$ cat src/rtl/fft_inplace_seq_if.sv
// Sequencer <-> butterfly datapath bundle: issue addresses, write-back addresses, saturation stats.
// master = sequencer side, slave = datapath/frame controller side.
interface fft_inplace_seq_if #(
  parameter int N_LOG2 = 4,
  parameter int CNT_W  = 16
);
  localparam int SW = (N_LOG2 > 1) ? $clog2(N_LOG2) : 1;

  logic              start;
  logic              busy;
  logic              done;
  logic              bf_valid;
  logic [N_LOG2-1:0] addr_a;
  logic [N_LOG2-1:0] addr_b;
  logic [N_LOG2-2:0] tw_idx;
  logic [SW-1:0]     stage;
  logic              wb_valid;
  logic [N_LOG2-1:0] wb_addr_a;
  logic [N_LOG2-1:0] wb_addr_b;
  logic              sat_in;
  logic [CNT_W-1:0]  sat_cnt;
  logic [N_LOG2-1:0] sat_stage_mask;

  modport master (
    input  start, sat_in,
    output busy, done, bf_valid, addr_a, addr_b, tw_idx, stage,
           wb_valid, wb_addr_a, wb_addr_b, sat_cnt, sat_stage_mask
  );

  modport slave (
    output start, sat_in,
    input  busy, done, bf_valid, addr_a, addr_b, tw_idx, stage,
           wb_valid, wb_addr_a, wb_addr_b, sat_cnt, sat_stage_mask
  );
endinterface

$ cat src/rtl/fft_inplace_seq.sv
// In-place radix-2 DIT FFT stage/butterfly sequencer: one butterfly per cycle, write-back BF_LAT cycles later.
// No backpressure: each stage drains BF_LAT cycles so the next stage never reads unwritten data.
module fft_inplace_seq #(
  parameter int N_LOG2 = 4,
  parameter int BF_LAT = 3,
  parameter int CNT_W  = 16
) (
  input logic            clk,
  input logic            rst_n,
  fft_inplace_seq_if.master bus
);
  localparam int SW = (N_LOG2 > 1) ? $clog2(N_LOG2) : 1;
  localparam int KW = N_LOG2 - 1;
  localparam int DW = 4;

  localparam logic [1:0] S_IDLE  = 2'd0;
  localparam logic [1:0] S_ISSUE = 2'd1;
  localparam logic [1:0] S_DRAIN = 2'd2;
  localparam logic [1:0] S_FIN   = 2'd3;

  logic [1:0]        state_q, state_d;
  logic [KW-1:0]     k_q, k_d;
  logic [SW-1:0]     stage_q, stage_d;
  logic [DW-1:0]     dcnt_q, dcnt_d;
  logic [CNT_W-1:0]  cnt_q, cnt_d;
  logic [N_LOG2-1:0] mask_q, mask_d;

  logic              issue;
  logic [KW-1:0]     lo_mask, lo_k;
  logic [N_LOG2-1:0] k_ext, half, a_raw;
  logic [SW-1:0]     tw_sh;
  logic [N_LOG2-1:0] addr_a, addr_b;

  logic [BF_LAT-1:0] dv_q;
  logic [N_LOG2-1:0] da_q [BF_LAT];
  logic [N_LOG2-1:0] db_q [BF_LAT];
  logic [SW-1:0]     ds_q [BF_LAT];
  logic              wb_vld;
  logic [SW-1:0]     wb_stage;

  always_comb begin
    state_d = state_q;
    k_d     = k_q;
    stage_d = stage_q;
    dcnt_d  = dcnt_q;
    case (state_q)
      S_IDLE: begin
        if (bus.start) begin
          state_d = S_ISSUE;
          stage_d = '0;
          k_d     = '0;
        end
      end
      S_ISSUE: begin
        if (k_q == {KW{1'b1}}) begin
          state_d = S_DRAIN;
          dcnt_d  = '0;
        end else begin
          k_d = k_q + 1'b1;
        end
      end
      S_DRAIN: begin
        if (dcnt_q == DW'(BF_LAT - 1)) begin
          if (stage_q == SW'(N_LOG2 - 1)) begin
            state_d = S_FIN;
          end else begin
            state_d = S_ISSUE;
            stage_d = stage_q + 1'b1;
            k_d     = '0;
          end
        end else begin
          dcnt_d = dcnt_q + 1'b1;
        end
      end
      default: begin
        state_d = S_IDLE;
        stage_d = '0;
      end
    endcase
  end

  // Upper leg: k with a zero inserted at bit 'stage'; the bits below it also pick the twiddle.
  always_comb begin
    issue   = (state_q == S_ISSUE);
    k_ext   = {1'b0, k_q};
    half    = N_LOG2'(1) << stage_q;
    lo_mask = ~({KW{1'b1}} << stage_q);
    lo_k    = k_q & lo_mask;
    a_raw   = (((k_ext >> stage_q) << 1) << stage_q) | {1'b0, lo_k};
    tw_sh   = SW'(N_LOG2 - 1) - stage_q;
    addr_a  = issue ? a_raw : '0;
    addr_b  = issue ? (a_raw + half) : '0;
  end

  assign wb_vld   = dv_q[BF_LAT-1];
  assign wb_stage = ds_q[BF_LAT-1];

  always_comb begin
    cnt_d  = cnt_q;
    mask_d = mask_q;
    if (state_q == S_IDLE && bus.start) begin
      cnt_d  = '0;
      mask_d = '0;
    end else if (wb_vld && bus.sat_in) begin
      if (cnt_q != {CNT_W{1'b1}}) begin
        cnt_d = cnt_q + 1'b1;
      end
      mask_d[wb_stage] = 1'b1;
    end
  end

  always_ff @(posedge clk or negedge rst_n) begin
    if (!rst_n) begin
      state_q <= S_IDLE;
      k_q     <= '0;
      stage_q <= '0;
      dcnt_q  <= '0;
      cnt_q   <= '0;
      mask_q  <= '0;
    end else begin
      state_q <= state_d;
      k_q     <= k_d;
      stage_q <= stage_d;
      dcnt_q  <= dcnt_d;
      cnt_q   <= cnt_d;
      mask_q  <= mask_d;
    end
  end

  always_ff @(posedge clk or negedge rst_n) begin
    if (!rst_n) begin
      dv_q <= '0;
      for (int i = 0; i < BF_LAT; i++) begin
        da_q[i] <= '0;
        db_q[i] <= '0;
        ds_q[i] <= '0;
      end
    end else begin
      dv_q[0] <= issue;
      da_q[0] <= addr_a;
      db_q[0] <= addr_b;
      ds_q[0] <= stage_q;
      for (int i = 1; i < BF_LAT; i++) begin
        dv_q[i] <= dv_q[i-1];
        da_q[i] <= da_q[i-1];
        db_q[i] <= db_q[i-1];
        ds_q[i] <= ds_q[i-1];
      end
    end
  end

  assign bus.busy           = (state_q == S_ISSUE) || (state_q == S_DRAIN);
  assign bus.done           = (state_q == S_FIN);
  assign bus.bf_valid       = issue;
  assign bus.addr_a         = addr_a;
  assign bus.addr_b         = addr_b;
  assign bus.tw_idx         = issue ? (lo_k << tw_sh) : '0;
  assign bus.stage          = stage_q;
  assign bus.wb_valid       = wb_vld;
  assign bus.wb_addr_a      = da_q[BF_LAT-1];
  assign bus.wb_addr_b      = db_q[BF_LAT-1];
  assign bus.sat_cnt        = cnt_q;
  assign bus.sat_stage_mask = mask_q;
endmodule

$ cat src/flat_wrapper.sv
// flat-port wrapper written by rule: the top's interface ports become plain ports
module fft_inplace_seq_flat 
#(
  parameter int N_LOG2 = 4,
  parameter int BF_LAT = 3,
  parameter int CNT_W  = 16
)
  (clk, rst_n, bus_start, bus_sat_in, bus_busy, bus_done, bus_bf_valid, bus_addr_a, bus_addr_b, bus_tw_idx, bus_stage, bus_wb_valid, bus_wb_addr_a, bus_wb_addr_b, bus_sat_cnt, bus_sat_stage_mask);
  fft_inplace_seq_if #(.N_LOG2(N_LOG2), .CNT_W(CNT_W)) bus_i ();
  input logic clk;
  input logic rst_n;
  input wire logic [$bits(bus_i.start)-1:0] bus_start;
  input wire logic [$bits(bus_i.sat_in)-1:0] bus_sat_in;
  output wire logic [$bits(bus_i.busy)-1:0] bus_busy;
  output wire logic [$bits(bus_i.done)-1:0] bus_done;
  output wire logic [$bits(bus_i.bf_valid)-1:0] bus_bf_valid;
  output wire logic [$bits(bus_i.addr_a)-1:0] bus_addr_a;
  output wire logic [$bits(bus_i.addr_b)-1:0] bus_addr_b;
  output wire logic [$bits(bus_i.tw_idx)-1:0] bus_tw_idx;
  output wire logic [$bits(bus_i.stage)-1:0] bus_stage;
  output wire logic [$bits(bus_i.wb_valid)-1:0] bus_wb_valid;
  output wire logic [$bits(bus_i.wb_addr_a)-1:0] bus_wb_addr_a;
  output wire logic [$bits(bus_i.wb_addr_b)-1:0] bus_wb_addr_b;
  output wire logic [$bits(bus_i.sat_cnt)-1:0] bus_sat_cnt;
  output wire logic [$bits(bus_i.sat_stage_mask)-1:0] bus_sat_stage_mask;
  assign bus_i.start = bus_start;
  assign bus_i.sat_in = bus_sat_in;
  assign bus_busy = bus_i.busy;
  assign bus_done = bus_i.done;
  assign bus_bf_valid = bus_i.bf_valid;
  assign bus_addr_a = bus_i.addr_a;
  assign bus_addr_b = bus_i.addr_b;
  assign bus_tw_idx = bus_i.tw_idx;
  assign bus_stage = bus_i.stage;
  assign bus_wb_valid = bus_i.wb_valid;
  assign bus_wb_addr_a = bus_i.wb_addr_a;
  assign bus_wb_addr_b = bus_i.wb_addr_b;
  assign bus_sat_cnt = bus_i.sat_cnt;
  assign bus_sat_stage_mask = bus_i.sat_stage_mask;
  fft_inplace_seq #(.N_LOG2(N_LOG2), .BF_LAT(BF_LAT), .CNT_W(CNT_W)) u_core (.clk(clk), .rst_n(rst_n), .bus(bus_i));
endmodule
$ cat config.mk
export PLATFORM = ihp-sg13g2
export DESIGN_NAME = fft_inplace_seq_flat
export DESIGN_NICKNAME = d
export VERILOG_FILES = /design/src/rtl/fft_inplace_seq_if.sv /design/src/rtl/fft_inplace_seq.sv /design/src/flat_wrapper.sv
export SDC_FILE = /design/constraint.sdc
export NUM_CORES = 1
export LEC_CHECK = 0
export BUFFER_PORTS_ARGS = -buffer_cell sg13g2_buf_2
export CAP_MARGIN = 20
export CELL_PAD_IN_SITES_DETAIL_PLACEMENT = 1
export CELL_PAD_IN_SITES_GLOBAL_PLACEMENT = 2
export CORE_ASPECT_RATIO = 0.8
export CORE_MARGIN = 20
export CORE_UTILIZATION = 31
export CTS_BUF_LIST = sg13g2_buf_16
export CTS_CLUSTER_SIZE = 4
export DETAILED_ROUTE_END_ITERATION = 7
export PLACE_DENSITY = 0.71
export RECOVER_POWER = 100
export SLEW_MARGIN = 40
export SYNTH_ARGS = -nofsm -noshare
export SYNTH_HDL_FRONTEND = slang
export SYNTH_SLANG_ARGS = --single-unit
$ cat constraint.sdc
create_clock -name clk -period 1 [get_ports clk]
set_input_delay 0.1 -clock clk [delete_from_list [all_inputs] [get_ports clk]]
set_output_delay 0.1 -clock clk [all_outputs]
set_load 0.05 [all_outputs]
* Word-level counts from Yosys, hierarchy flattened
Index checks and enable logic that the tools add are counted.
** Word-level totals
- Output and inout port bits :: 45
- Input port bits :: 4
- Word-level logic and storage cells :: 88
- Register bits :: 64
** Cells by class
- Eq/ne operators :: 13
- Multiplexer cells :: 27
- Add/sub/neg operators :: 6
- Reduce and logical (&&, ||, !) cells :: 14
- Bitwise logic cells :: 5
- Shifts and indexed selects :: 5
- $lt $le $gt $ge :: 2
** Operators by type and width (number)
- two-way mux 16 bit :: 3
- two-way mux 4 bit :: 6
- adder 16 x 1 -> 16 bit, second input constant :: 1
- inequality test 16 bit, second input constant :: 1
- two-way mux 3 bit :: 5
- two-way mux 2 bit :: 7
- case mux 2 bit (3 select lines) :: 2
- inequality test 2 bit, second input constant :: 5
- case mux 3 bit (3 select lines) :: 1
- case mux 4 bit (2 select lines) :: 1
- equality test 2 bit, second input constant :: 3
- AND reduction 3 bit :: 2
- nonzero test 2 bit :: 3
- AND reduction 5 bit :: 1
- adder 4 x 1 -> 4 bit, second input constant :: 1
- adder 4 bit :: 1
- equality test 4 x 2 -> 1 bit, second input constant :: 1
- bitwise OR 4 x 3 -> 4 bit :: 1
- bitwise OR 4 bit :: 1
- AND reduction 4 bit :: 1
- left shift 1 x 2 -> 4 bit, first input constant :: 1
- left shift 4 x 2 -> 4 bit :: 1
- adder 3 x 1 -> 3 bit, second input constant :: 1
- AND 3 bit :: 1
- 19 further kinds :: 21

* Logic depth before layout (Yosys ltp)
Gate-level depths: netlist of run 1.
- Depth after elaboration :: 7
- Mapped depth :: 7
- Mapped depth without buffers :: 5

* Worst setup path after synthesis of run 1
OpenSTA, ideal clock, no wires.
- Path kind :: register to register
- Start point :: reg u_core.stage_q[1], in the netlist u_core.bus.stage[1]
- End point :: reg u_core.db_q[9] (netlist bit)
- Period minus slack after synthesis :: 1.485 ns
- Required time :: 0.694 ns
- Cell stages (with the launch flop) :: 4
- Library setup time :: 0.306 ns
- Path buffers :: 1
- Slack :: -0.485 ns
- Arrival :: 1.179 ns
- Path through :: dfrbpq_1 buf_1 nor2_1 a221oi_1
** Between the ends
- Longest elaborated chain between the ends :: 6
- Elaborated cells between the ends (all ways) :: 9
- Classes of those cells :: add/sub (1); shift (4); mux (1); bitwise (3)
** Ends and longest elaborated chain
- start, declared :: line fft_inplace_seq.sv:23 : logic [SW-1:0] stage_q, stage_d;
- start signal, assigned :: line fft_inplace_seq.sv:123 : stage_q <= stage_d;
- branches (longest 4 deep; another with left shift 4 x 2 -> 4 bit)
- adder 4 bit * :: line fft_inplace_seq.sv:92 : addr_b = issue ? (a_raw + half) : '0;
- two-way mux 4 bit * :: line fft_inplace_seq.sv:92
- named net bus_addr_b[1] :: line flat_wrapper.sv:18 : output wire logic [$bits(bus_i.addr_b)-1:0] bus_addr_b;
- end signal, assigned by index :: line fft_inplace_seq.sv:146 : db_q[i] <= db_q[i-1];
- end, declared :: line fft_inplace_seq.sv:36 : logic [N_LOG2-1:0] db_q [BF_LAT];
Mark *: on every way through the listed nets, which the timed path passes.
A chain may end at the register's enable or synchronous reset.

* Worst setup path after layout of run 1
- Start point :: reg u_core.dv_q[2]
- End point :: reg u_core.cnt_q[15], in the netlist u_core.bus.sat_cnt[15]
** Between the ends
- Longest elaborated chain between the ends :: 3
** Ends and longest elaborated chain
- start, declared :: line fft_inplace_seq.sv:34 : logic [BF_LAT-1:0] dv_q;
- start signal, assigned by index :: line fft_inplace_seq.sv:144 : dv_q[i] <= dv_q[i-1];
- logical AND 1 bit :: line fft_inplace_seq.sv:104 : end else if (wb_vld && bus.sat_in) begin
- nonzero test 2 bit (no source line)
- AND reduction 2 bit (no source line)
- end signal, assigned :: line fft_inplace_seq.sv:125 : cnt_q <= cnt_d;
- end, declared :: line fft_inplace_seq.sv:25 : logic [CNT_W-1:0] cnt_q, cnt_d;
No other way between the ends.

==> results by group, run 1 <==
Clocking
  • TritonCTS clock tree: built
  • CTS sink count: 64
  • CTS root buffer: buf_16
  • TritonCTS buffer count: 17
  • Max Root-Sink Buffers: 2
  • CTS H-Tree Depth: 4
  • CTS clk-pin slew, worst paths: 20 ps
  • Clock Latency Late Sink: 220 ps
  • Hold buffer count at CTS: 0

Worst setup path
  • CP Launch Type: flip-flop
  • R2r startpoint: u_core.dv_q[2]
  • Most used cell, CP: buf_8
  • Cells on worst reg2reg path: 8
  • Critical-path cell list: nand4_1, buf_2, buf_8, nor3_2, buf_8, buf_1, nand3_1, a21oi_1
  • Worst path slowest cell: dfrbpq_2
  • Critical path required time: 1090 ps
  • Maximum fanout along the worst path: 7
  • Worst Setup EP: u_core.bus.sat_cnt[15]
  • Worst R2R Setup Slack: -70 ps
  • CP Data Arrival Time: 1150 ps
  • RR Endpoint: u_core.bus.sat_cnt[15]
  • CP Capture Type: flip-flop
  • Crit Path Class: reg -> reg
  • CP peak stage delay: 180 ps
  • CP Launch Point: u_core.dv_q[2]

Floorplan
  • Tap cells: 0
  • Core area: 15400 um^2
  • Ports: 49
  • Horiz. Die Dim: 181 um
  • Die Area: 27500 um^2
  • Rows: 29
  • Starting Density: 31.9%
  • Chip height: 152 um

Synthesis
  • Yosys cell types: 30
  • Ys flop type: dfrbpq_1
  • Number of cells produced by synthesis: 254
  • Sequential share of the synthesized area: 64.0%
  • Post-Syn Nets: 258
  • #FFs+latches synth: 64
  • Yosys warnings: 1
  • Syn avg cell area: 19.3 um^2
  • Mapped Area: 4900 um^2

Drt
  • 1st-iter DRT viols: 103
  • DRC: 0
  • Via Count: 2334
  • Vias/cell: 5.53
  • Drt pass-1 iters: 4
  • Antenna-violating nets left: 0
  • Final WL: 11100 um
  • Wire per inst: 26.3 um

Timing
  • Final setup margin: -67.1 ps
  • Max-fanout violation count: 1
  • Min Tclk post-route: 1070 ps
  • Endpoints failing setup: 18
  • Hold Violations, Final: 0
  • Period Utilization, post-route: 107%
  • RSZ-0062 raised after global routing: yes
  • Fmax: 937 MHz
  • Max Slew Vio Count: 0
  • Clock Skew: 9.92 ps
  • Slew @ Worst Pin: 212 ps
  • Worst slew margin: 91.5%

Power
  • Sequential share of power: 40.6%
  • P_sw: 3.45 mW
  • Clock power share: 28.1%
  • Power share of the combinational group: 31.4%
  • Pwr dens: 1650 nW/um^2
  • Peak VDD IR: 0.0160 V
  • Pleak: 524 nW
  • Sw frac: 28.0%
  • PnR Total Power: 12.3 mW
  • Pint: 8.88 mW

Run status
  • Status: finished with violations
  • Violated checks: max-fanout violations, negative setup slack

Min path
  • Hold WC Path Type: in -> reg

GRT
  • Global route total overflow: 0
  • Largest net degree at the start of global routing: 17
  • Tot GR Track Use: 5.48%
  • First-pass GRT wire length: 17000 um
  • Initial antenna violation count: 0
  • Vias in the first global route: 2586

Final layout
  • Final core occ: 48.6%
  • Area Growth Syn to Fin: 52.4%
  • Share of layout cells above drive strength 1: 38.6%
  • Final Instance Area: 7470 um^2
  • Post-layout net count: 414
  • ANT cells: 0

Placed design
  • Instance area at placement: 5860 um^2
  • Number of I/O port buffers: 48
  • Hpwl dp: 7690 um
  • Placer congestion estimate: 0.523

Run
  • Max cap viols: 0
flip-flops by register name, indices dropped and copies added (netlist names):
| register | flops |
|---|---|
| u_core.bus.stage | 2 |
| u_core.bus.sat_cnt | 16 |
| u_core.bus.wb_addr_a | 4 |
| u_core.dv_q | 3 |
| u_core.bus.sat_stage_mask | 4 |
| u_core.state_q | 2 |
| u_core.k_q | 3 |
| u_core.da_q | 8 |
| u_core.db_q | 8 |
| u_core.dcnt_q | 4 |
| u_core.ds_q | 4 |
| u_core.bus.wb_addr_b | 4 |
| u_core.wb_stage | 2 |
cell usage after synthesis (6+ instances only):
library cell,n,area share (%)
o21ai_1,19,3.5
nand4_1,7,1.6
a21oi_1,23,4.3
nor2_1,22,3.3
nand2_1,13,1.9
and2_1,6,1.1
nand3_1,17,3.1
and3_1,6,1.6
inv_1,14,1.6
buf_1,12,1.8
dfrbpq_1,64,64
nor3_1,9,1.7
power groups by stage:
stage	logic, mW	registers (mW)	clock network [mW]
finish	3.87	5.00	3.46
global route	4.15	5.07	3.63
CTS	3.45	4.99	3.53
detailed placement	2.85	5.02	0
global placement	2.82	5.00	0
floorplan	1.58	5.33	0
timing repair:
item	CTS	global route
pin swaps	16	20
setup endpoints to repair	26	40
resized for setup	45	44
setup buffers	25	16
worst min-delay path by stage:
stage / cells after the start / startpoint / slack (ps) / endpoint
after floorplan: 1 / bus_start / 180 / u_core.bus.sat_cnt[14]
after global placement: 0 / u_core.db_q[8] / 180 / u_core.db_q[4]
after detailed placement: 0 / u_core.db_q[11] / 180 / u_core.db_q[7]
after CTS: 2 / bus_start / 130 / u_core.bus.sat_cnt[14]
after global routing: 2 / bus_start / 120 / u_core.bus.sat_cnt[5]
final: 2 / bus_start / 140 / u_core.bus.sat_cnt[3]
routing by layer:
layer | up-vias | GRT usage (%) | share of wire [%] | wire length, um
Metal5 | - | 0 | 0 | 0
Metal4 | 0 | 0 | 0.87 | 97
Metal3 | 15 | 8.77 | 43 | 4800
Metal2 | 1061 | 13.8 | 56 | 6220
Metal1 | 1258 | - | - | -
cell usage in the layout, fill, tap and decap left out, types with 3 or more instances in the layout:
cell / count
a21oi_1: 17
a21oi_2: 6
a221oi_1: 5
and2_1: 5
and3_1: 5
buf_1: 75
buf_16: 17
buf_2: 52
buf_4: 4
buf_8: 25
dfrbpq_1: 41
dfrbpq_2: 23
inv_1: 24
mux2_1: 3
nand2_1: 9
nand2_2: 4
nand3_1: 17
nand4_1: 7
nor2_1: 13
nor2_2: 9
nor3_2: 10
o21ai_1: 19
or3_1: 3
final cells by class:
type,count,area (um^2)
Clock buffer,17,771
Clock inverter,14,76.2
Fill cell,978,7890
Inverter,14,98.0
Multi-Input combinational cell,157,1690
Sequential cell,64,3180
Timing Repair Buffer,156,1660
critical path: cells and delay by family (launching register included):
kind                   cells  cell delay [ps]
buffers and inverters      4              380
and+or+nand+nor            3              300
DFF                        1              180
AOI/OAI and AO/OA          1               80
per-stage QoR:
| step | instances | worst slack, ps | TNS [ps] | hold slack [ps] |
|---|---|---|---|---|
| finish | 422 | -67.1 | -795 | 137 |
| CTS | 407 | -99.2 | -670 | 128 |
| detailed placement | 351 | -33.5 | -136 | 185 |
| floorplan | 254 | -278 | -2070 | 182 |
| global route | 422 | -169 | -2770 | 120 |
| global placement | 351 | -4.74 | -5.37 | 184 |
cells by family (layout without fill, tap and decap cells):
kind of cell	Yosys count	after routing	synth area share (%)
AOI/OAI and AO/OA	50	50	9.95
xor gates and xnor gates	2	2	0.592
buffers and inverters	33	201	4.85
DFF	64	64	64.0
muxes	3	3	1.11
and+or+nand+nor	102	102	19.5
Power figures use the tool's default switching activity.
==> run 2: changes to the inputs <==
Settings changed: CORE_ASPECT_RATIO 0.8 to 0.5, GPL_TIMING_DRIVEN set to 0.
==> run 2 against run 1 <==
The run still ends with max-fanout violations, negative setup slack unresolved. Register-to-register slack worse by 20 ps. Final area down 0.44%. Global-route usage increased by 0.15 points.
==> results by group, run 2 (synthesized netlist as in run 1, its figures left out) <==
Run status
  • Status: finished with violations
  • Violated checks: max-fanout violations, negative setup slack

Final layout
  • ANT cells: 0
  • Share of layout cells above drive strength 1: 33.9%
  • Max reg flops: 16
  • Most frequent cells in the layout: buf_1, dfrbpq_1, buf_8
  • Final Non-Filler Cells: 407
  • Area Growth Syn to Fin: 51.8%
  • FILL cells: 964
  • Post-layout net count: 400
  • Commonest non-fill, non-tap cell in the layout: buf_1

GRT
  • Tot GR Track Use: 5.63%
  • Initial antenna violation count: 0
  • First-pass GRT wire length: 17400 um
  • Vias in the first global route: 2504
  • Largest net degree at the start of global routing: 17
  • Global route total overflow: 0

Floorplan
  • Ports: 49
  • Tap cells: 0
  • Starting Density: 33.2%
  • Die Area: 28100 um^2
  • Rows: 22
  • Core area: 14800 um^2
  • Horiz. Die Dim: 218 um
  • Chip height: 129 um

Clocking
  • TritonCTS clock tree: built
  • Max Root-Sink Buffers: 2
  • Clock Latency Late Sink: 210 ps
  • CTS root buffer: buf_16
  • CTS clk-pin slew, worst paths: 20 ps
  • TritonCTS buffer count: 17
  • CTS sink count: 64
  • CTS H-Tree Depth: 4

Drt
  • Wire per inst: 28.3 um
  • Via Count: 2312
  • Antenna-violating nets left: 0
  • 1st-iter DRT viols: 146
  • DRC: 0
  • Vias/cell: 5.68
  • Final WL: 11500 um
  • Drt pass-1 iters: 4

Worst setup path
  • CP Launch Type: flip-flop
  • Critical path required time: 1090 ps
  • CP Capture Type: flip-flop
  • Crit Path Class: reg -> reg
  • CP Data Arrival Time: 1180 ps
  • Maximum fanout along the worst path: 4
  • Cells on worst reg2reg path: 6

Power
  • Sequential share of power: 41.2%
  • Pleak: 485 nW
  • Sw frac: 28.3%
  • P_sw: 3.47 mW
  • Power share of the combinational group: 30.6%
  • Pint: 8.77 mW
  • Pwr dens: 1650 nW/um^2
  • Clock power share: 28.2%
  • Peak VDD IR: 0.0161 V

Timing
  • Final setup margin: -91.6 ps
  • RSZ-0062 raised after global routing: yes
  • Clock Skew: 3.13 ps
  • Worst slew margin: 89.7%
  • Slew @ Worst Pin: 257 ps
  • Period Utilization, post-route: 109%
  • Max-fanout violation count: 1
  • Hold Violations, Final: 0
  • Min Tclk post-route: 1090 ps
  • Max Slew Vio Count: 0
  • Fmax: 916 MHz
  • Endpoints failing setup: 30

Placed design
  • Placer congestion estimate: 0.476
  • Number of I/O port buffers: 48
  • Cells after DPL: 321
  • Dpl ws: -388 ps
  • Hpwl dp: 7520 um

Min path
  • WHS Path Cells: 2
  • Hold WC Path Type: in -> reg

Run
  • Max cap viols: 0
[run 2: through the flow]
step	util [%]	instance area (um^2)	hold WS (ps)	setup TNS, ps	total power, mW
2_1_floorplan	-	5030	182	-2070	6.91
3_3_place_gp	37.0	5470	184	-12030	7.75
3_5_place_dp	38.0	5610	185	-9350	7.84
4_1_cts	48.9	7230	114	-948	12.2
5_1_grt	50.4	7440	122	-3720	12.7
6_report	50.4	7440	125	-1170	12.2
[run 2: worst max-delay path, cell delays in order, from the launching register on]
cell and delay (ps):
dfrbpq_2 190, nand4_1 130, buf_4 120, or3_1 160, buf_8 100, nor3_2 100
mux2_1 180
[run 2: final cells by class]
cell class	count	area, um^2	share of cell area (%)
clock inverters	13	70.8	0.951
clock buffers	17	771	10.4
plain buffers	15	154	2.07
flip-flops and latches	64	3180	42.7
repair buffers	127	1450	19.5
inverters	14	107	1.44
multi-input cells	157	1710	23.0
[run 2: what timing repair did]
| item | 4_1_cts | 5_1_grt |
|---|---|---|
| pin swaps | 31 | 35 |
| endpoints found under the setup margin | 46 | 44 |
| setup buffers | 53 | 11 |
| hold buffers | 0 | 0 |
| gates cloned | 0 | 0 |
| resized for setup | 74 | 39 |
[run 2: layer usage]
layer	wire length [um]	GRT usage, %
Metal5	0	0
Metal4	79	0
Metal3	4700	8.49
Metal2	6720	15.0
[run 2: final timing paths]
path | start | endpoint | slack [ps]
worst max-delay path | u_core.bus.sat_cnt[0] | u_core.bus.sat_cnt[11] | -90
worst min-delay path | bus_start | u_core.bus.sat_cnt[14] | 130
worst max register to register | u_core.bus.sat_cnt[0] | u_core.bus.sat_cnt[11] | -90
worst min register to register | u_core.dv_q[0] | u_core.dv_q[1] | 190
max in group asynchronous | rst_n | u_core.db_q[9] | 110
min in group asynchronous | rst_n | u_core.state_q[1] | 240
[run 2: power by group through the flow]
| stage | logic [mW] | registers [mW] | clock network [mW] |
|---|---|---|---|
| global placement | 2.68 | 5.07 | 0 |
| detailed placement | 2.77 | 5.07 | 0 |
| global route | 3.99 | 5.10 | 3.60 |
| finish | 3.74 | 5.04 | 3.45 |
| floorplan | 1.58 | 5.33 | 0 |
| CTS | 3.69 | 5.04 | 3.50 |
==> run 3: changes to the inputs <==
Settings changed: BUFFER_PORTS_ARGS -buffer_cell sg13g2_buf_2 to -buffer_cell sg13g2_buf_4, CAP_MARGIN 20 to unset, PLACE_DENSITY 0.71 to 0.69.
Clock period 1 ns to 1.4 ns, I/O delays scaled along.
==> run 3 against run 2 <==
The run ends with max-fanout violations unresolved. Sequential share of layout area rose by 6.7 points. Largest cell class unchanged. Clock skew rose by 2.8 ps. Clock-buffer cell count did not move. Non-clock buffer count fell by 52.
==> results by group, run 3 (synthesized netlist as in run 1, its figures left out) <==
Clocking
  • CTS sink count: 64
  • TritonCTS buffer count: 17
  • Max Root-Sink Buffers: 2
  • Clock Latency Late Sink: 210 ps
  • TritonCTS clock tree: built
  • CTS root buffer: buf_16
  • Hold buffer count at CTS: 0
  • CTS clk-pin slew, worst paths: 20 ps
  • CTS H-Tree Depth: 4

Timing
  • Setup TNS: 0 ps
  • Final setup margin: 102 ps
  • Period Utilization, post-route: 92.7%
  • Slew @ Worst Pin: 262 ps
  • Worst slew margin: 89.6%
  • RSZ-0062 raised after global routing: no
  • Fmax: 770 MHz
  • Max-fanout violation count: 1
  • Clock Skew: 5.91 ps
  • Min Tclk post-route: 1300 ps
  • Max Slew Vio Count: 0
  • Hold WS: 132 ps
  • Endpoints failing setup: 0
  • Hold Violations, Final: 0

Worst setup path
  • Worst Path Buf+Inv: 3
  • CP peak stage delay: 210 ps
  • Crit Path Class: reg -> out
  • Maximum fanout along the worst path: 8
  • CP Capture Type: output port
  • Worst path slowest cell: dfrbpq_1
  • Most used cell, CP: buf_2
  • Critical-path cell list: buf_2, buf_2, nand2_1, a21oi_1, buf_2
  • CP delay by family, top: buffers and inverters
  • CP Data Arrival Time: 1160 ps
  • Critical path required time: 1260 ps
  • CP Launch Type: flip-flop

Power
  • Sequential share of power: 44.9%
  • Pint: 5.67 mW
  • PnR Total Power: 7.95 mW
  • Power share of the combinational group: 23.7%
  • P_sw: 2.27 mW
  • Clock power share: 31.3%
  • Sw frac: 28.6%
  • Pleak: 540 nW
  • Peak VDD IR: 0.0226 V
  • Pwr dens: 1250 nW/um^2

GRT
  • Global route total overflow: 0
  • Largest net degree at the start of global routing: 17
  • Initial antenna violation count: 0
  • Vias in the first global route: 2220
  • Tot GR Track Use: 4.99%
  • First-pass GRT wire length: 15300 um

Drt
  • Antenna-violating nets left: 0
  • 1st-iter DRT viols: 82
  • Drt pass-1 iters: 4
  • Metal4 routed WL: 31 um
  • DRC: 0
  • Metal3 wire len: 4080 um
  • Final WL: 9880 um
  • DRT Metal2 WL: 5770 um
  • Wire per inst: 27.7 um
  • Vias/cell: 5.83
  • Via Count: 2081

Final layout
  • Most frequent cells in the layout: buf_1, dfrbpq_1, inv_1
  • Area Growth Syn to Fin: 29.3%
  • Final core occ: 42.9%
  • Post-layout net count: 348
  • Max reg flops: 16
  • ANT cells: 0
  • FILL cells: 984
  • Share of layout cells above drive strength 1: 14.6%

Placed design
  • Hpwl dp: 7340 um
  • Placer congestion estimate: 0.473
  • Number of I/O port buffers: 48
  • Dpl ws: 5.31 ps

Floorplan
  • Starting Density: 33.2%
  • Ports: 49
  • Die Area: 28100 um^2
  • Horiz. Die Dim: 218 um
  • Rows: 22
  • Chip height: 129 um
  • Core area: 14800 um^2
  • Tap cells: 0

Run status
  • Status: finished with violations
  • Violated checks: max-fanout violations

Min path
  • Hold WC Path Type: in -> reg

Run
  • Max cap viols: 0
[run 3: changes by cell type in the layout (fill, tap and decap cells not counted), moves of 4 or more]
cell / before / now
a21oi_1: 14 / 23
dfrbpq_1: 40 / 64
nand2_2: 5 / 1
a21oi_2: 9 / 0
nor2_1: 13 / 19
buf_2: 14 / 20
nor2_2: 9 / 3
buf_1: 93 / 64
inv_1: 22 / 28
buf_8: 29 / 0
dfrbpq_2: 24 / 0
nor3_2: 10 / 2
nand2_1: 8 / 12
nor3_1: 2 / 10
[run 3: power groups by stage]
stage,Clock [mW],Combinational (mW),Sequential (mW)
floorplan,0,1.07,3.78
global placement,0,2.06,3.60
detailed placement,0,2.13,3.60
CTS,2.52,2.15,3.58
global route,2.60,2.03,3.62
finish,2.49,1.89,3.57
[run 3: layout make-up]
type	count	area, um^2	area share (%)
sequential	64	3140	49.5
timing repair buffer	71	579	9.13
clock inverter	15	81.6	1.29
buffer	19	154	2.43
inverter	14	81.6	1.29
clock buffer	17	771	12.2
multi-input combinational	157	1540	24.2
[run 3: worst reg2reg max path: cells and delay by family (launching register included)]
kind | cells | stage delay [ps]
AO/OA/AOI/OAI | 1 | 70
buffers and inverters | 5 | 650
flip-flops | 1 | 170
AND/OR/NAND/NOR | 2 | 270
[run 3: final timing paths]
| check | from | to | slack (ps) | cells past startpoint |
|---|---|---|---|---|
| setup reg to reg | u_core.state_q[0] | u_core.bus.sat_cnt[8] | 110 | 8 |
| min in group asynchronous | rst_n | u_core.bus.sat_cnt[4] | 550 | 3 |
| hold reg to reg | u_core.da_q[7] | u_core.bus.wb_addr_a[3] | 190 | 0 |
| setup / recovery | u_core.bus.stage[1] | bus_addr_b[3] | 100 | 5 |
| max in group asynchronous | rst_n | u_core.da_q[10] | 380 | 5 |
| hold / removal | bus_start | u_core.bus.sat_cnt[5] | 130 | 2 |
[run 3: timing repair]
action | CTS | global route
pin swaps | 0 | 2
setup endpoints to repair | 4 | 18
setup buffers | 0 | 4
resized for setup | 2 | 9
[run 3: per-stage QoR]
| step | instance area [um^2] | cells |
|---|---|---|
| after global placement | 5600 | 302 |
| after floorplan | 4910 | 254 |
| after global routing | 6340 | 357 |
| after detailed placement | 5740 | 321 |
| final | 6340 | 357 |
| after CTS | 6600 | 353 |
[run 3: metal layers]
layer / GRT usage, % / part of all wire (%) / vias up
Metal1: - / - / 1119
Metal2: 13.3 / 58 / 957
Metal3: 7.48 / 41 / 5
Metal4: 0 / 0.31 / 0
Metal5: 0 / 0 / -
